**src/rtl/bridge_id_bank.sv**
```systemverilog
// bridge_id_bank: read-mostly identification bank on a simple word-addressed bus.
//
// Word map (W = addr[5:2]):
//   0..NUM_ID-1      constant ID words (ID_WORDS[W])
//   8                uptime[31:0]; a read also latches uptime[63:32] into the high shadow
//   9                uptime high-half shadow
//   10               read counter (saturating); any write clears it
//   12..12+NS-1      read/write scratch words
//   others           read as zero, writes ignored
//
// Ports:
//   clk           bus clock, the only clock
//   reset_n       asynchronous active-low reset
//   addr          byte address, only [5:2] decoded
//   rd / wr       single-cycle read / write strobes
//   wr_data       write data
//   rd_data       read data, held between deliveries
//   rd_data_valid one pulse per accepted read, READ_LATENCY cycles after rd
module bridge_id_bank #(
  parameter int unsigned NUM_ID          = 3,
  parameter logic [31:0] BUILD_DATE      = 32'h2024_0601,
  parameter logic [31:0] BUILD_TIME      = 32'h0012_3456,
  parameter logic [31:0] BUILD_UNIQUE_ID = 32'hB1D6_E001,
  parameter logic [31:0] ID_WORDS [8]    = '{BUILD_DATE, BUILD_TIME, BUILD_UNIQUE_ID,
                                             32'h0, 32'h0, 32'h0, 32'h0, 32'h0},
  parameter int unsigned NUM_SCRATCH     = 2,
  parameter int unsigned READ_LATENCY    = 1
) (
  input  logic        clk,
  input  logic        reset_n,
  input  logic [31:0] addr,
  input  logic        rd,
  input  logic        wr,
  input  logic [31:0] wr_data,
  output logic [31:0] rd_data,
  output logic        rd_data_valid
);

  // One bit per implemented word, so an index test needs no range comparison.
  localparam logic [7:0] IdMask      = 8'((1 << NUM_ID) - 1);
  localparam logic [3:0] ScratchMask = 4'((1 << NUM_SCRATCH) - 1);

  logic [3:0]  w;
  logic        id_hit;
  logic        scratch_hit;
  logic [31:0] rd_word;

  logic [63:0] uptime_q, uptime_d;
  logic [31:0] uptime_hi_q, uptime_hi_d;
  logic [31:0] rd_count_q, rd_count_d;
  logic [31:0] scratch_q [4];

  logic [READ_LATENCY-1:0] pipe_valid_q;
  logic [31:0]             pipe_data_q [READ_LATENCY];

  logic unused_addr;
  assign unused_addr = ^{addr[31:6], addr[1:0]};

  assign w           = addr[5:2];
  assign id_hit      = !w[3] && IdMask[w[2:0]];
  assign scratch_hit = (w[3:2] == 2'b11) && ScratchMask[w[1:0]];

  // Read mux works on current register values, so a same-cycle write is not visible.
  always_comb begin
    rd_word = '0;
    if (id_hit) begin
      rd_word = ID_WORDS[w[2:0]];
    end else begin
      case (w)
        4'd8:  rd_word = uptime_q[31:0];
        4'd9:  rd_word = uptime_hi_q;
        4'd10: rd_word = rd_count_q;
        4'd12, 4'd13, 4'd14, 4'd15: begin
          if (scratch_hit) rd_word = scratch_q[w[1:0]];
        end
        default: rd_word = '0;
      endcase
    end
  end

  always_comb begin
    uptime_d    = uptime_q + 64'd1;
    uptime_hi_d = uptime_hi_q;
    if (rd && (w == 4'd8)) uptime_hi_d = uptime_q[63:32];
    rd_count_d = rd_count_q;
    // Clear takes priority over a coincident read's increment.
    if (wr && (w == 4'd10)) begin
      rd_count_d = '0;
    end else if (rd && (rd_count_q != 32'hFFFF_FFFF)) begin
      rd_count_d = rd_count_q + 32'd1;
    end
  end

  always_ff @(posedge clk or negedge reset_n) begin
    if (!reset_n) begin
      uptime_q    <= '0;
      uptime_hi_q <= '0;
      rd_count_q  <= '0;
    end else begin
      uptime_q    <= uptime_d;
      uptime_hi_q <= uptime_hi_d;
      rd_count_q  <= rd_count_d;
    end
  end

  always_ff @(posedge clk or negedge reset_n) begin
    if (!reset_n) begin
      for (int i = 0; i < 4; i++) scratch_q[i] <= '0;
    end else begin
      for (int i = 0; i < 4; i++) begin
        if (wr && scratch_hit && (w[1:0] == 2'(i))) scratch_q[i] <= wr_data;
      end
    end
  end

  // Data in each stage only moves with a valid beat, so the last stage holds
  // the most recently delivered word while the valid is low.
  always_ff @(posedge clk or negedge reset_n) begin
    if (!reset_n) begin
      pipe_valid_q <= '0;
      for (int i = 0; i < READ_LATENCY; i++) pipe_data_q[i] <= '0;
    end else begin
      pipe_valid_q[0] <= rd;
      if (rd) pipe_data_q[0] <= rd_word;
      for (int i = 1; i < READ_LATENCY; i++) begin
        pipe_valid_q[i] <= pipe_valid_q[i-1];
        if (pipe_valid_q[i-1]) pipe_data_q[i] <= pipe_data_q[i-1];
      end
    end
  end

  assign rd_data       = pipe_data_q[READ_LATENCY-1];
  assign rd_data_valid = pipe_valid_q[READ_LATENCY-1];

endmodule

```
**config.mk**
```make
export PLATFORM = asap7
export DESIGN_NAME = bridge_id_bank
export DESIGN_NICKNAME = d
export VERILOG_FILES = /design/src/rtl/bridge_id_bank.sv
export SDC_FILE = /design/constraint.sdc
export NUM_CORES = 1
export LEC_CHECK = 0
export BUFFER_PORTS_ARGS = -buffer_cell BUFx2_ASAP7_75t_R
export CAP_MARGIN = 20
export CELL_PAD_IN_SITES_DETAIL_PLACEMENT = 0
export CELL_PAD_IN_SITES_GLOBAL_PLACEMENT = 1
export CORE_MARGIN = 3
export CORE_UTILIZATION = 35
export CORNER = BC
export CTS_BUF_LIST = BUFx4_ASAP7_75t_R
export DETAILED_ROUTE_END_ITERATION = 8
export PLACE_DENSITY = 0.67
export SLEW_MARGIN = 20
export SYNTH_ARGS = -nofsm -noshare
export SYNTH_HDL_FRONTEND = slang
export SYNTH_SLANG_ARGS = --single-unit
```
**constraint.sdc**
```tcl
# times in ps, capacitances in fF
create_clock -name clk -period 536 [get_ports clk]
set_input_delay 80.4 -clock clk [delete_from_list [all_inputs] [get_ports clk]]
set_output_delay 80.4 -clock clk [all_outputs]
set_load 0.5 [all_outputs]
```
======== Word level (Yosys, flattened, before mapping) ========
Memory sizes are Yosys's and may differ from the RTL's.
Index checks and enable logic that the tools add are counted.
storage, ports and cells
  flip-flop bits (word level) ............. 289
  memory bits (read-only) ................. 264
  memories ................................ 2
  input port bits ......................... 68
  word-level logic and storage cells ...... 58
  output and inout port bits .............. 33
cells by class
  $add $sub $neg .......................... 2
  order comparisons ....................... 4
  reduce and logical (&&, ||, !) cells .... 14
  bitwise operators ....................... 2
  muxes and demuxes ....................... 13
  eq/ne operators ......................... 12
memory list
  name              words  width  read ports  clocked after memory_dff  wr ports  line  text
  (name not given)  8      32     1           0                         0         67    rd_word = ID_WORDS[w[2:0]];
  (name not given)  8      1      1           0                         0         60    assign id_hit = !w[3] && IdMask[w[2:0]];
operators with widths
  operator               count
  $mux 32                8
  $pmux 32 s4            1
  $add 64x1->64 const B  1
  $bmux 32 s2            1
  $add 32x1->32 const B  1
  $ne 32x32->1 const B   1
  $eq 4x4->1 const B     7
  $logic_and 1x1->1      10
  $eq 2x2->1 const B     3
  $ge 4x4->1 const B     1
  $lt 3x4->1 const B     1
  $not 3->4              1
  $reduce_or 4->1        1
  $ge 3x3->1 const B     1
  $lt 2x3->1 const B     1
  $not 2->3              1
  $bmux 1 s2             1
  $eq 2x1->1 const B     1
  $logic_not 2->1        1
  $mux 1                 2
  $reduce_bool 2->1      1
  $logic_not 1->1        1

======== Depth between registers and ports, before layout ========
Gate-level depths: netlist of run 1.
  depth in word-level cells ............... 7
  mapped depth ............................ 8
  gate-level depth less buffers ........... 5

======== Least setup slack after synthesis of run 1 ========
OpenSTA, ideal clock, no wires.
  path type ............................... input to register
  from .................................... in addr[3]
  to ...................................... reg scratch_q[67] (netlist bit)
  buffers on the path ..................... 3
  cell stages on the path ................. 8
  setup slack ............................. 292.2 ps
  data required time ...................... 530.6 ps
  data arrival time ....................... 238.5 ps
  setup time .............................. 5.4 ps
  cells stage by stage .................... BUFx3 > INVx1 > AND3x1 > AND3x1 > BUFx2 > BUFx2 > NOR2x1 > AO21x1
between the ends
  word-level cells in the longest chain between the ends .. 5
  elaborated cells between the ends (all ways) .. 6
  those cells by class .................... eq/ne: 1; mux: 2; reduce/logical: 3
ends and longest elaborated chain
  what                            line  text
  start: declaration              31    input logic [31:0] addr,
  $bmux 1 s2                      61    assign scratch_hit = (w[3:2] == 2'b11) && ScratchMask[w[1:0]];
  $mux 1 (not written as such)    61
  $logic_and 1x1->1               61
  $logic_and 1x1->1               111   if (wr && scratch_hit && (w[1:0] == 2'(i))) scratch_q[i] <= wr_data;
  $logic_and 1x1->1 *             111
  end signal: indexed assignment  111
  end: declaration                51    logic [31:0] scratch_q [4];
Every way passes the cells marked *; elsewhere a longest branch is shown, timed or not. The select of a mux whose other input is x is not followed.
A chain may end at the register's enable or synchronous reset.

======== Worst setup path in the final report of run 1 ========
  from .................................... in addr[3]
  to ...................................... reg scratch_q[65] (netlist bit)
Same word-level chain as after synthesis.

==> impl_metrics.csv, run 1 <==
group,metric,value,unit
status,status,"complete, no violations",
logic_synthesis,yosys-top-cells-area,"DFFASRHQNx1 (48%), AO21x1 (5.3%), NOR2x1 (4.2%)",
logic_synthesis,synth_simple_gate_area_frac,0.229,
sta,post-route-period-util,0.571,
pwr,p_total,1490,uW
setup_path,r2r-start,"rd_count_q[0]",
logic_synthesis,synthXorXnorAreaFrac,0.0314,
sta,clock_skew,6.13,ps
placed_design,gp_congestion,0.570,
sta,maxSlewViolCount,0,
detailed_routing,drtIter0Drc,463,
cts,clock-sinks,225,
placed_design,place_inst,1612,
flow_run,max_cap_viol_count,0,
logic_synthesis,syn_area,179,um2
logic_synthesis,synth_comb_area_leader,"simple AND/OR/NAND/NOR gates",
detailed_routing,wire_per_inst,2.83,um
sta,max_freq,3270,MHz
cts,cts_buffer_depth,3,
global_routing,overflow,0,
sta,fin_worst_hold_slack,17.2,ps
detailed_routing,dr_total_vias,13000,
sta,rsz0062_at_grt,"no",
logic_synthesis,yosys.area.top_type,"DFFASRHQNx1",
sta,final-hold-violation-count,0,
placed_design,hpwl,3400,um
worst_hold_path,hold_path.class,"in2async",
cts,cts_buffers,41,
final_layout,num_antenna_cells,0,
global_routing,track_usage,0.0673,
logic_synthesis,synthCells,1211,
final_layout,mostFrequentLayoutCells,"DFFASRHQNx1 (225), TIEHIx1 (225), AO21x1 (109)",
sta,tightest_slew,251,ps
setup_path,crit_start,"addr[3]",
setup_path,cp-start-kind,"primary input",
sta,period_needed,306,ps
cts,ctsRootBufferMaster,"BUFx4",
logic_synthesis,synth.distinct_cells,37,
sta,setup-violations-final,0,
die,dieArea,821,um2
die,ioPinCount,101,
final_layout,drive_above_1_share,0.263,
logic_synthesis,post_synth.cell_area_avg,0.148,um2
logic_synthesis,yosys_warnings,1,
global_routing,grt_max_degree,93,
logic_synthesis,ys_seq_area_frac,0.475,
cts,cts_tree,"done",
detailed_routing,wl,4750,um
pwr,power_density,7370,nW/um2
final_layout,instances_no_fill,1678,
detailed_routing,firstDrtPassIters,5,
final_layout,nNetsFinal,1560,
detailed_routing,via_per_inst,7.73,
cts,post-cts-setup-buffers,0,
logic_synthesis,synth_top_area_frac,0.475,
global_routing,grt_pass1_vias,11200,
detailed_routing,post-route-drc-count,0,
sta,maxSlewHeadroom,0.215,
setup_path,crit_path_end_kind,"flop",
pwr,ir_drop,2.54,mV
setup_path,cp.arrival,372,ps
logic_synthesis,synth_compound_area_frac,0.208,
final_layout,area_growth,12.3,%
setup_path,ff2ff_setup_slack,238,ps
setup_path,cp_max_fo,64,
setup_path,criticalPathCategory,"in2reg",
logic_synthesis,synthAdderAreaFrac,0,
final_layout,fin_util,0.403,
global_routing,grt_pass1_wl,6960,um
cts,cts_resized,0,
die,start_util,0.359,
die,rows,82,
die,die_x,28.6,um
cts,clk_latency,74,ps
pwr,p_leak,0.0917,uW
detailed_routing,ant_nets,0,
cts,clkSlewWorstSetupHoldPaths,14,ps
sta,tns,0,ps
cts,hold_buffers,0,
placed_design,portBuffers,72,
die,chipHeight,28.6,um
die,core,500,um2
cts,htreeDepth,2,
logic_synthesis,ys_seq_elements,225,
setup_path,required,602,ps
final_layout,fill_cells,2553,
synth_stat cells, drive strengths merged:
master     count
DFFASRHQN    225
AO21         109
INV          108
NOR2          87
OR3           76
BUF           67
AND2          57
OR4           57
OR2           54
OA21          49
AOI21         45
NAND2         45
OAI21         42
OA211         38
XNOR2         21
AND3          20
AO221         19
NOR3          18
OR5           15
XOR2          14
AND4           7
AOI22          6
AO32           5
OA222          5
OA22           5
AO222          3
AO22           3
AO31           3
OAI22          3
AND5           2
AOI211         1
OA31           1
TIEHI          1
registers in the layout (all words and copies together) (netlist names):
name / count
scratch_q: 64
uptime_q: 64
rd_count_q: 32
rd_data: 32
uptime_hi_q: 32
rd_data_valid: 1
report_power, final:
part / switching, uW / internal [uW]
sequential: 81.2 / 591
combinational: 156 / 161
clock: 241 / 256
total: 478 / 1010
logic make-up after synthesis:
family / Yosys count
flops: 225
simple gates: 438
buf+inv: 175
xor+xnor: 35
other cells: 1
compound gates: 337
through the flow:
| stage | area, um2 | worst slack (ps) |
|---|---|---|
| 6_report | 202 | 230 |
| 5_1_grt | 202 | 229 |
| 4_1_cts | 201 | 240 |
| 3_5_place_dp | 195 | 174 |
| 3_3_place_gp | 195 | 173 |
| 2_1_floorplan | 189 | 292 |
area by class of cell:
class,count,area [um2],share of cell area
Timing Repair Buffer,81,6.47,0.0321
Clock inverter,8,0.510,0.00253
Tap cell,164,4.78,0.0237
Multi-Input combinational cell,810,84.1,0.417
Sequential cell,225,85.3,0.423
Clock buffer,57,5.82,0.0289
Inverter,108,4.72,0.0234
Tie cell,225,9.84,0.0488
critical path: stages:
cell	delay [ps]
BUFx2	22
INVx1	46
AND3x1	43
AND3x2	94
NOR2x1	24
AO21x1	21
path summary, 6_finish.rpt:
path	to	cells after the start
hold / removal	rd_data_valid	1
setup / recovery	scratch_q[65]	6
min in group clk	scratch_q[82]	2
max in group asynchronous	scratch_q[102]	3
setup reg to reg	rd_count_q[29]	5
hold reg to reg	uptime_hi_q[18]	1
layer usage:
metal,wire length [um],global-route usage,vias up
M7,0,0,-
M6,0,0,0
M5,154,0.0162,0
M4,448,0.0224,129
M3,2210,0.128,706
M2,1940,0.162,7562
M1,-,-,4575
(Power assumes the default switching activity.)
==> run 2, diff against run 1 <==
ABC_AREA = 1   (was unset)
PLACE_DENSITY = 0.69   (was 0.67)
clock period = 272 ps   (was 536 ps; I/O delays follow)
==> run 2 against run 1 <==
Via count grew 11%. Count of clock-buffer cells in the layout decreased by 3. Synthesized cell count is 20% higher. Synthesized area rose by 12%. Critical path depth is 3 higher. Final cell count grew 25%. Design area up 17%. Die area increased by 9.0%. Clock skew fell by 0.24 ps. Worst setup slack lost 220 ps. Sequential share of layout area fell by 6.3 points.
==> impl_metrics.csv, run 2 <==
group,metric,value,unit
cts,htreeDepth,2,
detailed_routing,m3_length,2550,um
detailed_routing,drtIter0Drc,219,
logic_synthesis,synth.most_common_cell,"NOR2x1",
final_layout,final_common_cell,"NOR2x1",
logic_synthesis,yosys.area.top_type,"DFFASRHQNx1",
cts,ctsRootBufferMaster,"BUFx4",
flow_run,max_cap_viol_count,0,
setup_path,worstSetupPathDepth,9,
worst_hold_path,hold_path.class,"in2reg",
final_layout,seqCellArea,85.3,um2
logic_synthesis,ys_seq_area_frac,0.426,
global_routing,grt_pass1_vias,13000,
setup_path,required,331,ps
detailed_routing,route.m4.wl,461,um
die,core,561,um2
setup_path,path_cells,"NOR2x1 -> NAND2x1 -> NOR2x2 -> NAND2x2 -> OAI21x1 -> BUFx6f -> NAND2x1 -> INVx1 -> OAI21x1",
sta,period_needed,260,ps
logic_synthesis,ys.flop_type,"DFFASRHQNx1",
sta,setup-violations-final,0,
worst_hold_path,min_path_cells,4,
pwr,power_density,12400,nW/um2
cts,clkSlewWorstSetupHoldPaths,13,ps
setup_path,cp_max_fo,23,
detailed_routing,wl,5380,um
logic_synthesis,synth.distinct_cells,34,
status,status,"complete, no violations",
placed_design,dp_slack,8.10,ps
die,dieArea,895,um2
detailed_routing,firstDrtPassIters,4,
logic_synthesis,yosys-top-cells-area,"DFFASRHQNx1 (43%), NOR2x1 (14%), NAND2x1 (7.5%)",
sta,max_freq,3850,MHz
die,die_x,29.9,um
cts,cts_buffers,41,
logic_synthesis,synth_commonest_cells,"NOR2x1 (315), DFFASRHQNx1 (225), NAND2x1 (171), AO21x1 (158), INVx1 (145)",
final_layout,nNetsFinal,1969,
logic_synthesis,yosys_warnings,1,
final_layout,area_growth,18.3,%
detailed_routing,wire_per_inst,2.56,um
detailed_routing,ant_nets,0,
placed_design,gp_congestion,0.576,
setup_path,cp.arrival,319,ps
sta,fin_ws,12.4,ps
placed_design,place_inst,1911,
sta,post-route-period-util,0.954,
detailed_routing,dr_total_vias,14300,
logic_synthesis,postSynth.asyncResetShare,1.00,
global_routing,grt_max_degree,72,
global_routing,track_usage,0.0715,
pwr,p_leak,0.111,uW
pwr,ir_drop,3.60,mV
global_routing,grt_pass1_wl,7900,um
placed_design,hpwl,4120,um
setup_path,max_stage_delay,57,ps
logic_synthesis,ys_seq_elements,225,
detailed_routing,drt-m2-wl,2150,um
logic_synthesis,synth_top_area_frac,0.426,
setup_path,ff2ff_setup_slack,12,ps
final_layout,drive_above_1_share,0.254,
setup_path,cp.buffers_inverters,2,
setup_path,criticalPathCategory,"reg2reg",
logic_synthesis,synthCells,1449,
placed_design,portBuffers,72,
cts,cts_buffer_depth,3,
setup_path,crit_path_end_kind,"flop",
die,chipHeight,29.9,um
logic_synthesis,post_synth.cell_area_avg,0.138,um2
die,start_util,0.357,
final_layout,mostFrequentLayoutCells,"NOR2x1 (314), DFFASRHQNx1 (225), TIEHIx1 (225)",
logic_synthesis,syn_area,200,um2
sta,rsz0062_at_grt,"no",
final_layout,num_antenna_cells,0,
sta,clock_skew,5.88,ps
cts,cts_tree,"done",
global_routing,overflow,0,
sta,maxSlewViolCount,0,
detailed_routing,post-route-drc-count,0,
setup_path,cp_slowest_cell,"DFFASRHQNx1",
setup_path,cp-start-kind,"flop",
final_layout,top_regs,"scratch_q (64), uptime_q (64)",
die,ioPinCount,101,
setup_path,r2r_cells,9,
final_layout,instances_no_fill,2105,
sta,tightest_slew,152,ps
final_layout,fill_cells,2868,
die,rows,87,
cts,cts_resized,0,
cts,clock-sinks,225,
setup_path,path_delay_family,"simple AND/OR/NAND/NOR gates",
pwr,p_total,2940,uW
cts,clk_latency,75,ps
sta,tns,0,ps
detailed_routing,via_per_inst,6.81,
sta,final-hold-violation-count,0,
sta,maxSlewHeadroom,0.526,
final_layout,multi_input_area,103,um2
[run 2: changes by cell type in the layout (fill, tap and decap cells not counted), moves of 29 or more]
cell,change
NAND3x1,+30
BUFx2,+121
OA211x2,-29
OR4x1,-56
INVx1,+36
OR2x2,-51
NOR2x1,+227
BUFx3,+35
AO21x1,+49
XOR2x2,+44
NAND2x1,+126
OR3x1,-75
[run 2: routing by layer]
metal,track usage,vias up
M7,0,-
M6,0,0
M5,0.0219,2
M4,0.0180,116
M3,0.140,733
M2,0.168,8180
M1,-,5307
[run 2: worst reg2reg max path, stage by stage, from the launching register on]
cell and delay [ps]:
DFFASRHQNx1 57, NOR2x1 19, NAND2x1 20, NOR2x2 19, NAND2x2 21, OAI21x1 13
BUFx6f 24, NAND2x1 43, INVx1 18, OAI21x1 12
[run 2: kinds of logic after synthesis]
kind of cell	after synthesis	synth area share
other	1	0.000219
xor gates and xnor gates	68	0.0545
DFF	225	0.426
AOI/OAI and AO/OA	347	0.182
buffers and inverters	209	0.0570
and+or+nand+nor	599	0.280
[run 2: area by class of cell]
type | count | share of cell area
Multi-Input combinational cell | 1014 | 0.437
Sequential cell | 225 | 0.360
Timing Repair Buffer | 247 | 0.0842
Tie cell | 225 | 0.0416
Inverter | 147 | 0.0274
Clock buffer | 54 | 0.0233
Tap cell | 174 | 0.0214
Clock inverter | 19 | 0.00499
[run 2: path summary, 6_finish.rpt]
kind                               start       endpoint
max                        rd_count_q[7]  rd_count_q[1]
min                          wr_data[29]  scratch_q[93]
max reg2reg                rd_count_q[7]  rd_count_q[1]
min reg2reg                  rd_data[30]    rd_data[30]
max in group asynchronous        reset_n  scratch_q[90]
min in group asynchronous        reset_n  rd_count_q[5]
[run 2: stage by stage]
step	util	hold slack [ps]	area, um2
2_1_floorplan	-	23.9	210
3_3_place_gp	0.395	38.5	221
3_5_place_dp	0.395	38.6	221
4_1_cts	0.421	0.0190	236
5_1_grt	0.422	0.00132	237
6_report	0.422	5.11	237
[run 2: power by group]
group          total [uW]  internal, uW  switching, uW
clock                1000           491            511
combinational         693           348            345
sequential           1250          1110            139
[run 2: what timing repair did]
| item | in CTS | in global routing |
|---|---|---|
| setup buffers | 0 | 0 |
| hold endpoints to repair | 112 | 10 |
| hold buffers | 114 | 7 |
==> run 3, diff against run 2 <==
ABC_AREA = 0   (was 1)
PLACE_DENSITY = 0.67   (was 0.69)
clock period = 270 ps   (was 272 ps; I/O delays follow)
==> run 3 against run 2 <==
Final cell count down 13%. Count of clock-buffer cells in the layout is 8 higher. Core utilization increased by 0.72 points. Worst hold slack better by 0.28 ps. Critical endpoint is now rd_count_q[22].
==> impl_metrics.csv, run 3 (same netlist as run 1, synthesis figures left out) <==
group,metric,value,unit
die,start_util,0.359,
die,die_x,28.6,um
global_routing,grt_max_degree,51,
pwr,ir_drop,4.76,mV
die,core,500,um2
global_routing,track_usage,0.0695,
sta,maxSlewViolCount,0,
placed_design,hpwl,3650,um
detailed_routing,post-route-drc-count,0,
cts,clkSlewWorstSetupHoldPaths,14,ps
detailed_routing,via_per_inst,7.39,
detailed_routing,dr_total_vias,13600,
setup_path,cp.arrival,326,ps
sta,period_needed,256,ps
pwr,p_leak,0.104,uW
setup_path,max_stage_delay,54,ps
final_layout,instances_no_fill,1841,
cts,clk_latency,74,ps
global_routing,grt_pass1_vias,11900,
global_routing,grt_pass1_wl,7220,um
sta,final-hold-violation-count,0,
final_layout,nNetsFinal,1721,
placed_design,dpl_cell_area,201,um2
detailed_routing,wl,4920,um
sta,post-route-period-util,0.949,
sta,max_freq,3900,MHz
pwr,p_total,3060,uW
worst_hold_path,hold_start,"wr_data[18]",
cts,cts_buffers,41,
cts,cts_resized,0,
final_layout,top_regs,"scratch_q (64), uptime_q (64)",
setup_path,path_cells,"OR4x1 -> OR3x1 -> OR3x1 -> OA211x2 -> OR2x2",
die,rows,82,
pwr,power_density,14200,nW/um2
detailed_routing,wire_per_inst,2.67,um
final_layout,design_area,215,um2
placed_design,gp_congestion,0.580,
final_layout,fill_cells,2556,
global_routing,overflow,0,
setup_path,r2r-start,"rd_count_q[1]",
detailed_routing,ant_nets,0,
sta,clock_skew,4.68,ps
sta,tightest_slew,113,ps
flow_run,max_cap_viol_count,0,
setup_path,cp-start-kind,"flop",
sta,tns,0,ps
sta,rsz0062_at_grt,"no",
setup_path,cpMostUsedCell,"OR3x1",
placed_design,place_inst,1672,
cts,cts_tree,"done",
setup_path,criticalPathCategory,"reg2reg",
worst_hold_path,hold_path.class,"in2reg",
die,dieArea,821,um2
detailed_routing,firstDrtPassIters,4,
final_layout,num_antenna_cells,0,
status,status,"complete, no violations",
placed_design,portBuffers,72,
setup_path,crit_start,"rd_count_q[1]",
setup_path,cp_max_fo,15,
sta,fin_worst_hold_slack,5.39,ps
final_layout,drive_above_1_share,0.335,
setup_path,cp_slowest_cell,"DFFASRHQNx1",
setup_path,crit_path_end_kind,"flop",
cts,ctsRootBufferMaster,"BUFx4",
setup_path,required,340,ps
die,chipHeight,28.6,um
die,ioPinCount,101,
cts,clock-sinks,225,
final_layout,mostFrequentLayoutCells,"DFFASRHQNx1 (225), TIEHIx1 (225), BUFx2 (173)",
sta,setup-violations-final,0,
final_layout,area_growth,19.6,%
sta,maxSlewHeadroom,0.646,
cts,htreeDepth,2,
detailed_routing,drtIter0Drc,328,
cts,cts_buffer_depth,3,
-- run 3: cell count changes in the layout (fill, tap and decap cells not counted), sizes merged, moves of 20 or more --
cell   delta
OAI21    -20
XOR2     -44
NAND3    -30
NOR2    -233
OR2      +51
OA211    +29
OR4      +56
NAND2   -130
AO21     -49
OR3      +76
INV      -53
-- run 3: metrics by stage --
stage | setup WS, ps | utilization
2_1_floorplan | 29.6 | -
3_3_place_gp | 21.0 | 0.401
3_5_place_dp | 18.5 | 0.401
4_1_cts | 15.5 | 0.428
5_1_grt | 7.38 | 0.430
6_report | 13.7 | 0.430
-- run 3: timing repair --
action	CTS	global route
hold buffers	91	11
endpoints found under the setup margin	0	0
setup buffers	0	0
endpoints found under the hold margin	103	16
-- run 3: area by class of cell --
| type | instances | area [um2] | area share |
|---|---|---|---|
| tie | 225 | 9.84 | 0.0458 |
| inverter | 108 | 4.72 | 0.0220 |
| sequential | 225 | 85.3 | 0.397 |
| multi-input combinational | 810 | 84.1 | 0.392 |
| timing repair buffer | 242 | 19.2 | 0.0896 |
| tap | 164 | 4.78 | 0.0223 |
| clock buffer | 62 | 6.33 | 0.0295 |
| clock inverter | 5 | 0.335 | 0.00156 |
-- run 3: power by group --
part           switching (uW)  internal (uW)  total (uW)
combinational             340            370         710
clock                     477            547        1020
sequential                151           1170        1320
total                     968           2090        3060
-- run 3: layer usage --
metal,up-vias,GRT usage,routed length [um]
M3,820,0.136,2300
M6,0,0,0
M5,0,0.0151,135
M7,-,0,0
M4,113,0.0216,502
M1,4898,-,-
M2,7772,0.166,1980
-- run 3: worst max-delay path, delay by kind of cell (launching register included) --
kind / cells / cell delay (ps)
AO/OA/AOI/OAI: 1 / 43
flip-flops: 1 / 54
AND/OR/NAND/NOR: 4 / 151
-- run 3: path summary, 6_finish.rpt --
| check | depth (start not counted) | slack, ps | end |
|---|---|---|---|
| min in group asynchronous | 3 | 8 | uptime_hi_q[1] |
| setup / recovery | 5 | 14 | rd_count_q[22] |
| setup reg to reg | 5 | 14 | rd_count_q[22] |
| hold reg to reg | 1 | 39 | rd_data[26] |
| max in group asynchronous | 3 | 216 | rd_count_q[27] |
| hold / removal | 4 | 5 | scratch_q[114] |
